`src/rtl/axis_pkg.sv`:
```
// Shared AXIS definitions: payload layout, string booleans, clog2.
// Payload packing is {data, keep, user, last} with last at bit 0.
package axis_pkg;

  localparam string AXIS_TRUE  = "true";
  localparam string AXIS_FALSE = "false";

  localparam int AXIS_LAST_BIT = 0;
  localparam int AXIS_USER_LSB = 1;

  function automatic int axis_keep_lsb(input int uw);
    return AXIS_USER_LSB + uw;
  endfunction

  function automatic int axis_data_lsb(input int dw, input int uw);
    return axis_keep_lsb(uw) + dw / 8;
  endfunction

  function automatic int axis_pld_w(input int dw, input int uw);
    return axis_data_lsb(dw, uw) + dw;
  endfunction

  function automatic int clog2(input int v);
    int r;
    r = 0;
    while ((1 << r) < v) r = r + 1;
    return r;
  endfunction

endpackage

```
`src/rtl/axis_fifo_ptr_ctrl.sv`:
```
// Pointer, occupancy and handshake control for the AXIS FIFO slice.
// Ready/valid come straight from flops; packet mode adds release logic.
module axis_fifo_ptr_ctrl
  import axis_pkg::*;
#(
  parameter int depth  = 4,
  parameter bit pkt_en = 1'b0,
  localparam int aw = clog2(depth)
) (
  input  logic          clk,
  input  logic          rst_n,
  input  logic          en,
  input  logic          wr,
  input  logic          rd,
  input  logic          s_last,
  input  logic          m_last,
  output logic [aw-1:0] waddr,
  output logic [aw-1:0] raddr,
  output logic [aw:0]   fill_cnt,
  output logic [aw:0]   pkt_cnt,
  output logic          rdy_q,
  output logic          vld_q,
  output logic          pkt_overrun
);

  localparam logic [aw:0] full_c = (aw+1)'(depth);

  logic [aw:0] wptr;
  logic [aw:0] rptr;
  logic [aw:0] fill_nx;
  logic [aw:0] pkt_nx;
  logic        rel_q;
  logic        rel_nx;
  logic        force_rel;
  logic        vld_nx;
  logic        pkt_in;
  logic        pkt_out;

  assign waddr   = wptr[aw-1:0];
  assign raddr   = rptr[aw-1:0];
  assign pkt_in  = wr && s_last;
  assign pkt_out = rd && m_last;

  always_comb begin
    fill_nx   = fill_cnt;
    pkt_nx    = pkt_cnt;
    rel_nx    = rel_q;
    if (wr && !rd) fill_nx = fill_cnt + 1'b1;
    else if (rd && !wr) fill_nx = fill_cnt - 1'b1;
    if (pkt_in && !pkt_out) pkt_nx = pkt_cnt + 1'b1;
    else if (pkt_out && !pkt_in) pkt_nx = pkt_cnt - 1'b1;
    // full with no complete packet: open the output or it deadlocks
    force_rel = pkt_en && (fill_nx == full_c) && (pkt_nx == '0);
    if (pkt_out) rel_nx = 1'b0;
    if (force_rel) rel_nx = 1'b1;
    vld_nx = (fill_nx != '0) && (!pkt_en || (pkt_nx != '0) || rel_nx);
  end

  always_ff @(posedge clk or negedge rst_n) begin
    if (!rst_n) begin
      wptr        <= '0;
      rptr        <= '0;
      fill_cnt    <= '0;
      pkt_cnt     <= '0;
      rdy_q       <= 1'b0;
      vld_q       <= 1'b0;
      rel_q       <= 1'b0;
      pkt_overrun <= 1'b0;
    end else if (en) begin
      if (wr) wptr <= wptr + 1'b1;
      if (rd) rptr <= rptr + 1'b1;
      fill_cnt    <= fill_nx;
      pkt_cnt     <= pkt_nx;
      rdy_q       <= fill_nx < full_c;
      vld_q       <= vld_nx;
      rel_q       <= rel_nx;
      pkt_overrun <= force_rel && !rel_q;
    end
  end

endmodule

```
`src/rtl/axis_fifo_slice.sv`:
```
// Depth-configurable AXIS buffer with optional store-and-forward mode.
// Output payload is a mux over storage flops indexed by the read pointer.
module axis_fifo_slice
  import axis_pkg::*;
#(
  parameter int    data_width       = 32,
  parameter int    user_width       = 1,
  parameter int    depth            = 4,
  parameter string packet_mode      = "false",
  parameter string en_clk_en        = "false",
  parameter int    simulation_delay = 1
) (
  input  logic                    clk,
  input  logic                    rst_n,
  input  logic                    clken,
  input  logic [data_width-1:0]   s_axis_data,
  input  logic [data_width/8-1:0] s_axis_keep,
  input  logic [user_width-1:0]   s_axis_user,
  input  logic                    s_axis_last,
  input  logic                    s_axis_valid,
  output logic                    s_axis_ready,
  output logic [data_width-1:0]   m_axis_data,
  output logic [data_width/8-1:0] m_axis_keep,
  output logic [user_width-1:0]   m_axis_user,
  output logic                    m_axis_last,
  output logic                    m_axis_valid,
  input  logic                    m_axis_ready,
  output logic [clog2(depth):0]   fill_cnt,
  output logic [clog2(depth):0]   pkt_cnt,
  output logic                    pkt_overrun
);

  localparam int aw = clog2(depth);
  localparam int kw = data_width / 8;
  localparam int pw = axis_pld_w(data_width, user_width);
  localparam int kl = axis_keep_lsb(user_width);
  localparam int dl = axis_data_lsb(data_width, user_width);

  logic          en;
  logic          wr;
  logic          rd;
  logic          rdy_q;
  logic          vld_q;
  logic [aw-1:0] waddr;
  logic [aw-1:0] raddr;
  logic [pw-1:0] pld_in;
  logic [pw-1:0] pld_out;
  logic [pw-1:0] mem [depth];

  if (simulation_delay < 0) begin : g_neg_sim_delay
  end

  assign en           = (en_clk_en == AXIS_FALSE) || clken;
  assign s_axis_ready = rdy_q & en;
  assign m_axis_valid = vld_q & en;
  assign wr           = s_axis_valid & s_axis_ready;
  assign rd           = m_axis_valid & m_axis_ready;

  assign pld_in = {s_axis_data, s_axis_keep, s_axis_user, s_axis_last};

  always_ff @(posedge clk) begin
    if (wr) mem[waddr] <= pld_in;
  end

  assign pld_out     = mem[raddr];
  assign m_axis_data = pld_out[dl +: data_width];
  assign m_axis_keep = pld_out[kl +: kw];
  assign m_axis_user = pld_out[AXIS_USER_LSB +: user_width];
  assign m_axis_last = pld_out[AXIS_LAST_BIT];

  axis_fifo_ptr_ctrl #(
    .depth  (depth),
    .pkt_en (packet_mode == AXIS_TRUE)
  ) u_ctrl (
    .clk         (clk),
    .rst_n       (rst_n),
    .en          (en),
    .wr          (wr),
    .rd          (rd),
    .s_last      (s_axis_last),
    .m_last      (m_axis_last),
    .waddr       (waddr),
    .raddr       (raddr),
    .fill_cnt    (fill_cnt),
    .pkt_cnt     (pkt_cnt),
    .rdy_q       (rdy_q),
    .vld_q       (vld_q),
    .pkt_overrun (pkt_overrun)
  );

endmodule

```
`config.mk`:
```
export PLATFORM = asap7
export DESIGN_NAME = axis_fifo_slice
export DESIGN_NICKNAME = d
export VERILOG_FILES = /design/src/rtl/axis_pkg.sv /design/src/rtl/axis_fifo_ptr_ctrl.sv /design/src/rtl/axis_fifo_slice.sv
export SDC_FILE = /design/constraint.sdc
export NUM_CORES = 1
export LEC_CHECK = 0
export BUFFER_PORTS_ARGS = -buffer_cell BUFx2_ASAP7_75t_R
export CORE_MARGIN = 0.75
export CORE_UTILIZATION = 29
export CORNER = WC
export CTS_CLUSTER_DIAMETER = 40
export CTS_CLUSTER_SIZE = 20
export DETAILED_ROUTE_END_ITERATION = 12
export SYNTH_ARGS = -nofsm -noshare
export SYNTH_HDL_FRONTEND = slang
export SYNTH_SLANG_ARGS = --single-unit
```
`constraint.sdc`:
```
# times in ps, capacitances in fF
create_clock -name clk -period 791 [get_ports clk]
set_clock_uncertainty 15 [all_clocks]
set_input_delay 158.2 -clock clk [delete_from_list [all_inputs] [get_ports clk]]
set_output_delay 158.2 -clock clk [all_outputs]
set_load 0.5 [all_outputs]
```
# [Word-level counts from Yosys, hierarchy flattened]
# Memories as Yosys holds them, arrays and structs flattened.
# Cells that the tools add are included.
[classes] addsub=6 magnitude_cmp=1 mux=6 bitwise_logic=2 reduce_logical=12
[ops] operator="$add 3x1->3 const B" count=4
[ops] operator="$mux 3" count=4
[ops] operator="$logic_and 1x1->1" count=6
[ops] operator="$sub 3x1->3 const B" count=2
[ops] operator="$logic_not 1->1" count=4
[ops] operator="$lt 3x3->1 const B" count=1
[ops] operator="$reduce_bool 3->1" count=1
[ops] operator="$and 1x1->1" count=2
[ops] operator="$mux 1" count=2
[ops] operator="$reduce_bool 2->1" count=1
[word_totals] ff_bits=14 mem_bits_rw=152 output_inout_bits=47 word_cells=34 mem_count=1
[mem_list] memory="mem" depth=4 word_bits=38 rd=1 rd_clocked_by_memory_dff=0 wr=1 line="axis_fifo_slice.sv:48" source="logic [pw-1:0] mem [depth];"

# [Longest topological paths before layout]
# Gate-level depths: netlist of the first run.
[depth] depth_word=6 ltp_mapped=7 mapped_depth_nobuf=5

# [Cells and area by module]
# A second synthesis of the first run with hierarchy kept.
[hier_totals] cells_unflattened=926 area_unflattened_um2=115.357
[modules_own_cells] module="axis_fifo_slice" instances=1 cells_each=845 area_each_um2=103.328
[modules_own_cells] module="axis_fifo_ptr_ctrl" instances=1 cells_each=81 area_each_um2=12.028

# [Worst setup path before layout of the first run]
# Ideal clock, no wire load.
[synth_timing] path_type="reg-to-output" from="reg u_ctrl.rptr[0]" to="out m_axis_data[0]" arrival_time_ps=298.7 path_slack_ps=319.1 stages_incl_launch_ff=6 path_cell_list="DFFASRHQNx1 > INVx1 > BUFx2 > BUFx2 > OA211x2 > AO21x1"
[synth_via] elab_chain_cells=1
[synth_lines] element="start: declaration" line="axis_fifo_ptr_ctrl.sv:29" source="logic [aw:0] rptr;"
[synth_lines] element="start signal: assignment" line="axis_fifo_ptr_ctrl.sv:71" source="if (rd) rptr <= rptr + 1'b1;"
[synth_lines] element="$mem_v2 4x38"
[synth_lines] element="end: declaration" line="axis_fifo_slice.sv:22" source="output logic [data_width-1:0] m_axis_data,"
# No other way between the ends.

# [Worst setup path in the final report of the first run]
[layout_timing] from="reg u_ctrl.rptr[1]" to="out m_axis_data[14]"
# The elaborated chain is that of the path after synthesis.

==> impl_metrics.py, run 1 <==
metrics = {
    "die": {
        "die_h_um": 21.0,
        "die_w_um": 21.0,
        "die-area_um2": 440,
        "initial_core_util": 0.295,
        "ios": 90,
        "rows": 71,
        "core-area_um2": 373,
    },
    "setup_path": {
        "crit_fanout": 69,
        "r2r_slack_ps": 287,
        "critical_path_required_ps": 618,
        "path_cells": "BUFx6f > NAND2x1 > OA211x2 > AO21x1 > BUFx2",
        "max_stage_delay_ps": 105,
        "arrival_ps": 515,
        "cp.buffers_inverters": 2,
        "critical_path_class": "reg -> out",
        "cpMaxStageDelayCell": "DFFASRHQNx1",
        "endpoint_kind": "output port",
        "start_kind": "register",
        "crit_family": "buffers and inverters",
    },
    "logic_synthesis": {
        "synth_area_per_cell_um2": 0.129,
        "netlist.area_leader.share": 0.403,
        "synth_area_um2": 110,
        "yosys.cell_count.top_type": "AO21x1",
        "syn-instance-count": 853,
        "yosysWarnings": 1,
        "synth-seq-cells": 164,
        "yosys.area.top_type": "DFFHQNx1",
        "async_reset_ff_frac": 0.0732,
        "synth_commonest_cells": "AO21x1, NOR2x1, DFFHQNx1",
        "seq_area_frac_synth": 0.444,
        "synthDistinctLibCells": 33,
        "synthFlopType": "DFFHQNx1",
        "synth_area_leaders": "DFFHQNx1, AO21x1, NOR2x1",
    },
    "global_routing": {
        "grt_usage": 0.0594,
        "grt_pass1_wl_mm": 3.19,
        "grt_pass1_vias": 6402,
        "grt_start_max_net_pins": 78,
        "m2_usage": 0.143,
        "grt-busiest-layer": "M2",
        "m3_usage": 0.103,
        "grt.overflow.total": 0,
        "m4_usage": 0.0247,
    },
    "cts": {
        "clock_latency_ps": 137,
        "cts.repair.resized": 0,
        "clock_sinks": 164,
        "root_buffer": "BUFx4",
        "clock_path_buffers": 2,
        "cts_setup_buffers": 0,
        "cts_max_level": 4,
        "cts_hold_buf": 0,
        "numCtsBuffers": 17,
        "cts_tree": "done",
        "clk_pin_slew_worst_paths_ps": 24,
    },
    "timing": {
        "clock.fmax_mhz": 1450,
        "worst_slack_ps": 103,
        "finalCriticalPeriod_ps": 688,
        "rsz0062_at_grt": "no",
        "final_max_slew_viol_count": 0,
        "hold_viol_final": 0,
        "min_period_over_period": 0.870,
        "fin_setup_tns_ps": 0,
        "setup_viol": 0,
        "worst_slew_pin_slew_ps": 244,
        "maxSlewHeadroom": 0.237,
    },
    "route": {
        "wl_m4_um": 147,
        "wl_per_cell_um": 1.90,
        "ant_nets": 0,
        "drtIter0Drc": 174,
        "m3_length_um": 881,
        "drc": 0,
        "vias_per_cell": 6.46,
        "drtPass1Iterations": 4,
        "wl_m2_um": 944,
        "num_vias": 6967,
        "drt-total-wl_mm": 2.04,
    },
    "layout": {
        "area_delta_synth_final_pct": 11.0,
        "nNetsFinal": 968,
        "drive_gt1_frac": 0.292,
        "diodes": 0,
    },
    "place": {
        "port_buffers": 87,
        "gp_congestion": 0.514,
        "dp_hpwl_mm": 1.21,
        "post-place-ws_ps": 230,
    },
    "power": {
        "p_leak_nw": 1360,
        "power_frac_comb": 0.431,
        "sequentialPowerShare": 0.388,
        "internal_power_mw": 0.788,
        "clock_power_share": 0.181,
        "switching_share": 0.308,
        "power_density_nw_per_um2": 9340,
        "p_switching_mw": 0.351,
        "total_power_mw": 1.14,
        "irDropWorstVdd_mv": 2.12,
    },
    "status": {
        "status": "completed",
    },
    "job": {
        "drv_cap": 0,
    },
    "worst_hold_path": {
        "min_path_type": "in -> async",
    },
}
-- area by class of cell --
| class | instances | area, um^2 |
|---|---|---|
| tie | 13 | 0.569 |
| fill | 1793 | 251 |
| tap | 142 | 4.14 |
| timing repair buffer | 101 | 7.67 |
| clock buffer | 24 | 5.96 |
| sequential | 164 | 48.9 |
| multi-input combinational | 539 | 50.4 |
| inverter | 89 | 3.97 |
| clock inverter | 6 | 0.510 |
-- final timing paths --
path / start / cells past startpoint / to
worst min register to register: mem[0][4] / 2 / mem[0][4]
min in group clk: s_axis_data[0] / 2 / mem[3][6]
max in group asynchronous: rst_n / 2 / u_ctrl.pkt_cnt[2]
worst max-delay path: u_ctrl.rptr[1] / 5 / m_axis_data[14]
worst max register to register: u_ctrl.rdy_q / 6 / mem[1][10]
worst min-delay path: rst_n / 2 / u_ctrl.fill_cnt[1]
-- routing by layer --
| metal | share of wire | up-vias |
|---|---|---|
| M1 | - | 2889 |
| M2 | 0.46 | 3751 |
| M3 | 0.43 | 263 |
| M4 | 0.072 | 64 |
| M5 | 0.034 | 0 |
| M6 | 0 | 0 |
| M7 | 0 | - |
-- sequential cells by signal, summed over array words and instances (netlist names) --
signal / flops
mem: 152
u_ctrl.fill_cnt: 3
u_ctrl.pkt_cnt: 3
u_ctrl.rdy_q: 1
u_ctrl.rptr: 2
u_ctrl.vld_q: 1
u_ctrl.wptr: 2
-- stage by stage --
stage               instances   util  cell area (um^2)  hold WS, ps
floorplan                 864      -               111         79.4
global placement         1047  0.310               116         81.4
detailed placement       1047  0.310               116         81.8
CTS                      1077  0.328               122         5.20
global route             1078  0.328               122         19.0
finish                   1078  0.328               122         31.5
-- layout by cell type, fill, tap and decap left out, drive strengths merged --
master,count
NAND2,42
OA31,1
AOI22,1
OR2,3
NOR2,153
AO22,1
AND2,40
TIELO,1
AOI21,1
XNOR2,10
OR4,1
INV,95
AND3,8
AO221,2
AO21,226
BUF,125
OA21,8
OR3,2
TIEHI,12
DFFHQN,152
OA211,37
AO32,1
DFFASRHQN,12
OR5,2
-- power groups by stage --
stage | Sequential, mW | Combinational, mW | Clock [mW]
detailed placement | 0.450 | 0.495 | 0
global placement | 0.450 | 0.493 | 0
global route | 0.449 | 0.525 | 0.218
CTS | 0.443 | 0.498 | 0.211
floorplan | 0.445 | 0.423 | 0
finish | 0.443 | 0.491 | 0.206
-- worst register-to-register path: stages (launching register included) --
cell         delay, ps
DFFASRHQNx1        115
INVx4               24
AND2x4              42
AND3x4             117
BUFx2              113
NOR2x1              32
AO21x1              37
-- kinds of logic after synthesis --
group / count (synthesis) / share of synthesized area
AND/OR/NAND/NOR: 251 / 0.203
buffers and inverters: 148 / 0.0968
flip-flops: 164 / 0.444
other: 2 / 0.000795
XOR/XNOR: 10 / 0.0147
AO/OA/AOI/OAI: 278 / 0.241
Power figures use the tool's default switching activity.
==> inputs of run 2 (changes only) <==
ABC_AREA = 1   (was not set)
==> run 2 against run 1 <==
Effect of this change: worst hold slack got worse by 11 ps; synthesized cell count decreased by 6.0%; highest routed layer unchanged; combinational power increased by 0.8%.
==> impl_metrics.py, run 2 <==
metrics = {
    "setup_path": {
        "reg2reg_depth": 8,
        "critical_path_required_ps": 618,
        "endpoint_kind": "output port",
        "start_kind": "register",
        "critical_path_class": "reg -> out",
        "crit_fanout": 78,
        "arrival_ps": 511,
    },
    "place": {
        "port_buffers": 87,
        "placed_cell_area_um2": 112,
        "dp_hpwl_mm": 1.15,
        "gp_congestion": 0.518,
        "dp_cells": 989,
    },
    "layout": {
        "seqCellArea_um2": 48.9,
        "layout_common_cells": "AO21x1, NOR2x1, DFFHQNx1",
        "nNetsFinal": 911,
        "largest_reg_flops": 152,
        "stdcell_area_um2": 119,
        "reg_top3": "mem (152), u_ctrl.fill_cnt (3), u_ctrl.pkt_cnt (3)",
        "drive_gt1_frac": 0.176,
        "layout_commonest_cell": "AO21x1",
        "final_util": 0.329,
        "fillCellCount": 1663,
        "area_delta_synth_final_pct": 11.7,
        "stdcell_count": 1019,
        "multiInputGateArea_um2": 49.9,
        "max_flop_register": "mem",
        "diodes": 0,
    },
    "timing": {
        "rsz0062_at_grt": "no",
        "hold_viol_final": 0,
        "min_period_over_period": 0.865,
        "worst_slew_pin_slew_ps": 256,
        "clock.fmax_mhz": 1460,
        "final_max_slew_viol_count": 0,
        "fin_setup_tns_ps": 0,
        "setup_viol": 0,
        "maxSlewHeadroom": 0.199,
        "timing.hold.ws_ps": 20.3,
        "finalCriticalPeriod_ps": 684,
    },
    "die": {
        "die-area_um2": 426,
        "initial_core_util": 0.294,
        "die_w_um": 20.6,
        "rows": 70,
        "ios": 90,
        "core-area_um2": 361,
        "die_h_um": 20.6,
    },
    "global_routing": {
        "grt_start_max_net_pins": 79,
        "grt_pass1_vias": 6172,
        "grt_usage": 0.0574,
        "grt.overflow.total": 0,
        "grt_pass1_wl_mm": 3.09,
    },
    "logic_synthesis": {
        "synth_commonest_cells": "AO21x1, NOR2x1, DFFHQNx1",
        "synthFlopType": "DFFHQNx1",
        "synthDistinctLibCells": 30,
        "synth_area_leaders": "DFFHQNx1, AO21x1, NOR2x1",
        "yosys.area.top_type": "DFFHQNx1",
        "synth-seq-cells": 164,
        "synth_area_per_cell_um2": 0.133,
        "syn-instance-count": 802,
        "yosysWarnings": 1,
        "synth_area_um2": 106,
        "seq_area_frac_synth": 0.460,
        "async_reset_ff_frac": 0.0732,
        "yosys.cell_count.top_type": "AO21x1",
        "netlist.area_leader.share": 0.417,
    },
    "cts": {
        "cts_hold_buf": 0,
        "cts_setup_buffers": 0,
        "root_buffer": "BUFx4",
        "cts_max_level": 4,
        "clock_path_buffers": 2,
        "clock_sinks": 164,
        "numCtsBuffers": 17,
        "cts.repair.resized": 0,
        "clk_pin_slew_worst_paths_ps": 25,
        "cts_tree": "done",
        "clock_latency_ps": 126,
    },
    "route": {
        "vias_per_cell": 6.54,
        "ant_nets": 0,
        "num_vias": 6669,
        "wl_per_cell_um": 1.93,
        "drc": 0,
        "m3_length_um": 914,
        "wl_m4_um": 141,
        "drtPass1Iterations": 4,
        "drtIter0Drc": 122,
        "wl_m2_um": 850,
        "drt-total-wl_mm": 1.97,
    },
    "worst_hold_path": {
        "min_path_type": "in -> async",
    },
    "status": {
        "status": "completed",
    },
    "power": {
        "power_density_nw_per_um2": 9730,
        "irDropWorstVdd_mv": 2.67,
        "p_leak_nw": 1240,
    },
    "job": {
        "drv_cap": 0,
    },
}
[run 2: cell types whose count changed in the layout (fill, tap and decap cells not counted), moves of 9 or more]
cell | previous run | this run
AND2x2 | 39 | 1
AO21x1 | 187 | 302
AO21x2 | 39 | 0
INVx1 | 86 | 12
NOR2x1 | 153 | 166
OA211x2 | 37 | 0
XNOR2x2 | 9 | 0
[run 2: power by group]
group	switching (mW)	internal, mW
sequential	0.0679	0.381
combinational	0.223	0.271
clock	0.0719	0.138
total	0.363	0.791
[run 2: critical path: stages (launching register included)]
cell         delay, ps
DFFASRHQNx1        110
BUFx5              104
AO21x1              56
AO21x1              36
NAND2x1             23
BUFx2               29
[run 2: final timing paths]
check,slack (ps),start,endpoint
max,107,u_ctrl.rptr[1],m_axis_data[3]
min,20,rst_n,u_ctrl.pkt_cnt[1]
min reg2reg,85,u_ctrl.pkt_cnt[1],u_ctrl.pkt_cnt[1]
max reg2reg,266,u_ctrl.rptr[1],u_ctrl.pkt_cnt[0]
max in group asynchronous,704,rst_n,u_ctrl.fill_cnt[0]
min in group clk,55,s_axis_data[3],mem[3][9]
[run 2: through the flow]
step,worst slack (ps),power (mW)
detailed placement,241,0.956
finish,107,1.16
global route,78.4,1.20
CTS,99.8,1.17
global placement,242,0.953
floorplan,289,0.873
[run 2: cell families (layout without fill, tap and decap cells)]
logic type,after synthesis,after routing,share of synthesized area
xor+xnor,5,5,0.00768
buf+inv,85,151,0.0695
compound gates,313,313,0.261
flops,164,164,0.460
other cells,2,13,0.000823
simple gates,233,233,0.201
[run 2: metal layers]
metal  up-vias  part of all wire  track usage
M7           -                 0            0
M6           0                 0            0
M5           0             0.031       0.0195
M4          52             0.072       0.0243
M3         281              0.46        0.108
M2        3566              0.43        0.130
M1        2770                 -            -
[run 2: final cells by class]
class | instances | share of cell area
clock inverters | 1 | 0.000614
multi-input cells | 551 | 0.421
tie cells | 13 | 0.00479
inverters | 24 | 0.0108
clock buffers | 29 | 0.0555
well taps | 140 | 0.0344
flip-flops and latches | 164 | 0.412
repair buffers | 97 | 0.0616
==> inputs of run 3 (changes only) <==
==> constraint.sdc (replaced) <==
# times in ps, capacitances in fF
create_clock -name clk -period 791 [get_ports clk]
set_clock_uncertainty 15 [all_clocks]
set_input_delay 39.55 -clock clk [delete_from_list [all_inputs] [get_ports clk]]
set_output_delay 39.55 -clock clk [all_outputs]
set_load 0.5 [all_outputs]
==> run 3 against run 2 <==
Effect of this change: worst setup slack improved by 67 ps; largest power group unchanged; critical path depth increased by 1; first-iteration DRC count decreased by 22%; clock power decreased by 8%; critical path type unchanged; sequential power about the same; final area increased by 9.4%; die area unchanged.
==> impl_metrics.py, run 3 (synthesized netlist as in run 2, its figures left out) <==
metrics = {
    "status": {
        "status": "completed",
    },
    "cts": {
        "cts_hold_buf": 161,
        "cts.repair.resized": 0,
        "clock_latency_ps": 128,
        "clk_pin_slew_worst_paths_ps": 27,
        "clock_sinks": 164,
        "numCtsBuffers": 17,
        "cts_tree": "done",
        "cts_max_level": 4,
        "clock_path_buffers": 2,
        "root_buffer": "BUFx4",
        "cts_setup_buffers": 0,
    },
    "layout": {
        "layout_common_cells": "AO21x1, BUFx2, NOR2x1",
        "reg_top3": "mem (152), u_ctrl.fill_cnt (3), u_ctrl.pkt_cnt (3)",
        "layout_commonest_cell": "AO21x1",
        "final_util": 0.360,
        "largest_reg_flops": 152,
        "stdcell_count": 1182,
        "max_flop_register": "mem",
        "diodes": 0,
        "nNetsFinal": 1072,
        "area_delta_synth_final_pct": 22.2,
        "drive_gt1_frac": 0.305,
    },
    "die": {
        "core-area_um2": 361,
        "ios": 90,
        "die-area_um2": 426,
        "initial_core_util": 0.294,
        "rows": 70,
        "die_h_um": 20.6,
        "die_w_um": 20.6,
    },
    "place": {
        "gp_congestion": 0.512,
        "dp_hpwl_mm": 1.14,
        "port_buffers": 87,
        "dp_cells": 989,
    },
    "timing": {
        "hold_viol_final": 0,
        "maxSlewHeadroom": 0.218,
        "timing.hold.ws_ps": 7.17,
        "final_max_slew_viol_count": 0,
        "finalCriticalPeriod_ps": 617,
        "min_period_over_period": 0.780,
        "worst_slew_pin_slew_ps": 250,
        "rsz0062_at_grt": "no",
        "clock.fmax_mhz": 1620,
        "setup_viol": 0,
        "fin_setup_tns_ps": 0,
    },
    "power": {
        "irDropWorstVdd_mv": 2.20,
        "sequentialPowerShare": 0.383,
        "p_leak_nw": 1370,
        "power_density_nw_per_um2": 9020,
        "clock_power_share": 0.165,
        "internal_power_mw": 0.790,
        "power_frac_comb": 0.452,
        "switching_share": 0.325,
        "p_switching_mw": 0.381,
    },
    "global_routing": {
        "grt_start_max_net_pins": 79,
        "grt_pass1_wl_mm": 3.33,
        "grt_usage": 0.0612,
        "grt_pass1_vias": 6895,
        "grt.overflow.total": 0,
    },
    "route": {
        "drtIter0Drc": 95,
        "ant_nets": 0,
        "num_vias": 7351,
        "drc": 0,
        "vias_per_cell": 6.22,
        "drtPass1Iterations": 3,
        "wl_per_cell_um": 1.77,
        "drt-total-wl_mm": 2.09,
    },
    "setup_path": {
        "critical_path_class": "reg -> out",
        "start_kind": "register",
        "crit_fanout": 59,
        "endpoint_kind": "output port",
        "critical_path_required_ps": 736,
        "arrival_ps": 563,
    },
    "job": {
        "drv_cap": 0,
    },
    "worst_hold_path": {
        "min_path_type": "in -> reg",
    },
}
-- run 3: cell types whose count changed in the layout (fill, tap and decap cells not counted) --
cell,change
INVx5,+3
BUFx10,-2
BUFx2,+163
CKINVDCx6p67,+1
INVx6,+3
BUFx3,-1
BUFx6f,-1
BUFx24,-2
INVx3,+1
BUFx4f,-2
-- run 3: worst paths after layout --
| path | from | to | slack [ps] | depth (start not counted) |
|---|---|---|---|---|
| max | u_ctrl.rptr[1] | m_axis_keep[1] | 174 | 6 |
| min | s_axis_valid | u_ctrl.wptr[0] | 7 | 5 |
| max reg2reg | u_ctrl.rdy_q | mem[0][22] | 256 | 6 |
| min reg2reg | u_ctrl.pkt_cnt[1] | u_ctrl.pkt_cnt[1] | 80 | 1 |
| max in group asynchronous | rst_n | u_ctrl.wptr[1] | 710 | 6 |
| min in group asynchronous | rst_n | u_ctrl.pkt_cnt[0] | 10 | 6 |
-- run 3: final cells by class --
cell class	count	area, um^2
Clock buffer	23	5.07
Clock inverter	9	1.15
Fill cell	1760	231
Inverter	24	1.28
Multi-Input combinational cell	551	49.9
Sequential cell	164	48.9
Tap cell	140	4.08
Tie cell	13	0.569
Timing Repair Buffer	258	19.0
-- run 3: through the flow --
step | setup WS (ps) | total power, mW | instance area (um^2)
2_1_floorplan | 393 | 0.873 | 107
3_3_place_gp | 263 | 0.953 | 112
3_5_place_dp | 260 | 0.955 | 112
4_1_cts | 164 | 1.18 | 130
5_1_grt | 141 | 1.22 | 130
6_report | 174 | 1.17 | 130
-- run 3: critical path, cell delays in order (launching register included) --
cell and delay, ps:
DFFASRHQNx1 111, INVx4 93, BUFx2 107, AO21x1 42, AO21x1 27, NAND2x1 17, BUFx2 30
-- run 3: power by group through the flow --
stage          Combinational [mW]  Clock [mW]  Sequential (mW)
6_report                    0.530       0.193            0.449
5_1_grt                     0.563       0.204            0.456
2_1_floorplan               0.421           0            0.451
4_1_cts                     0.535       0.197            0.450
3_3_place_gp                0.497           0            0.456
3_5_place_dp                0.498           0            0.456
-- run 3: routing by layer --
| layer | track usage | routed length, um | vias up |
|---|---|---|---|
| M1 | - | - | 3095 |
| M7 | 0 | 0 | - |
| M5 | 0.0161 | 45 | 0 |
| M3 | 0.122 | 1010 | 247 |
| M4 | 0.0234 | 132 | 55 |
| M2 | 0.137 | 909 | 3954 |
| M6 | 0 | 0 | 0 |
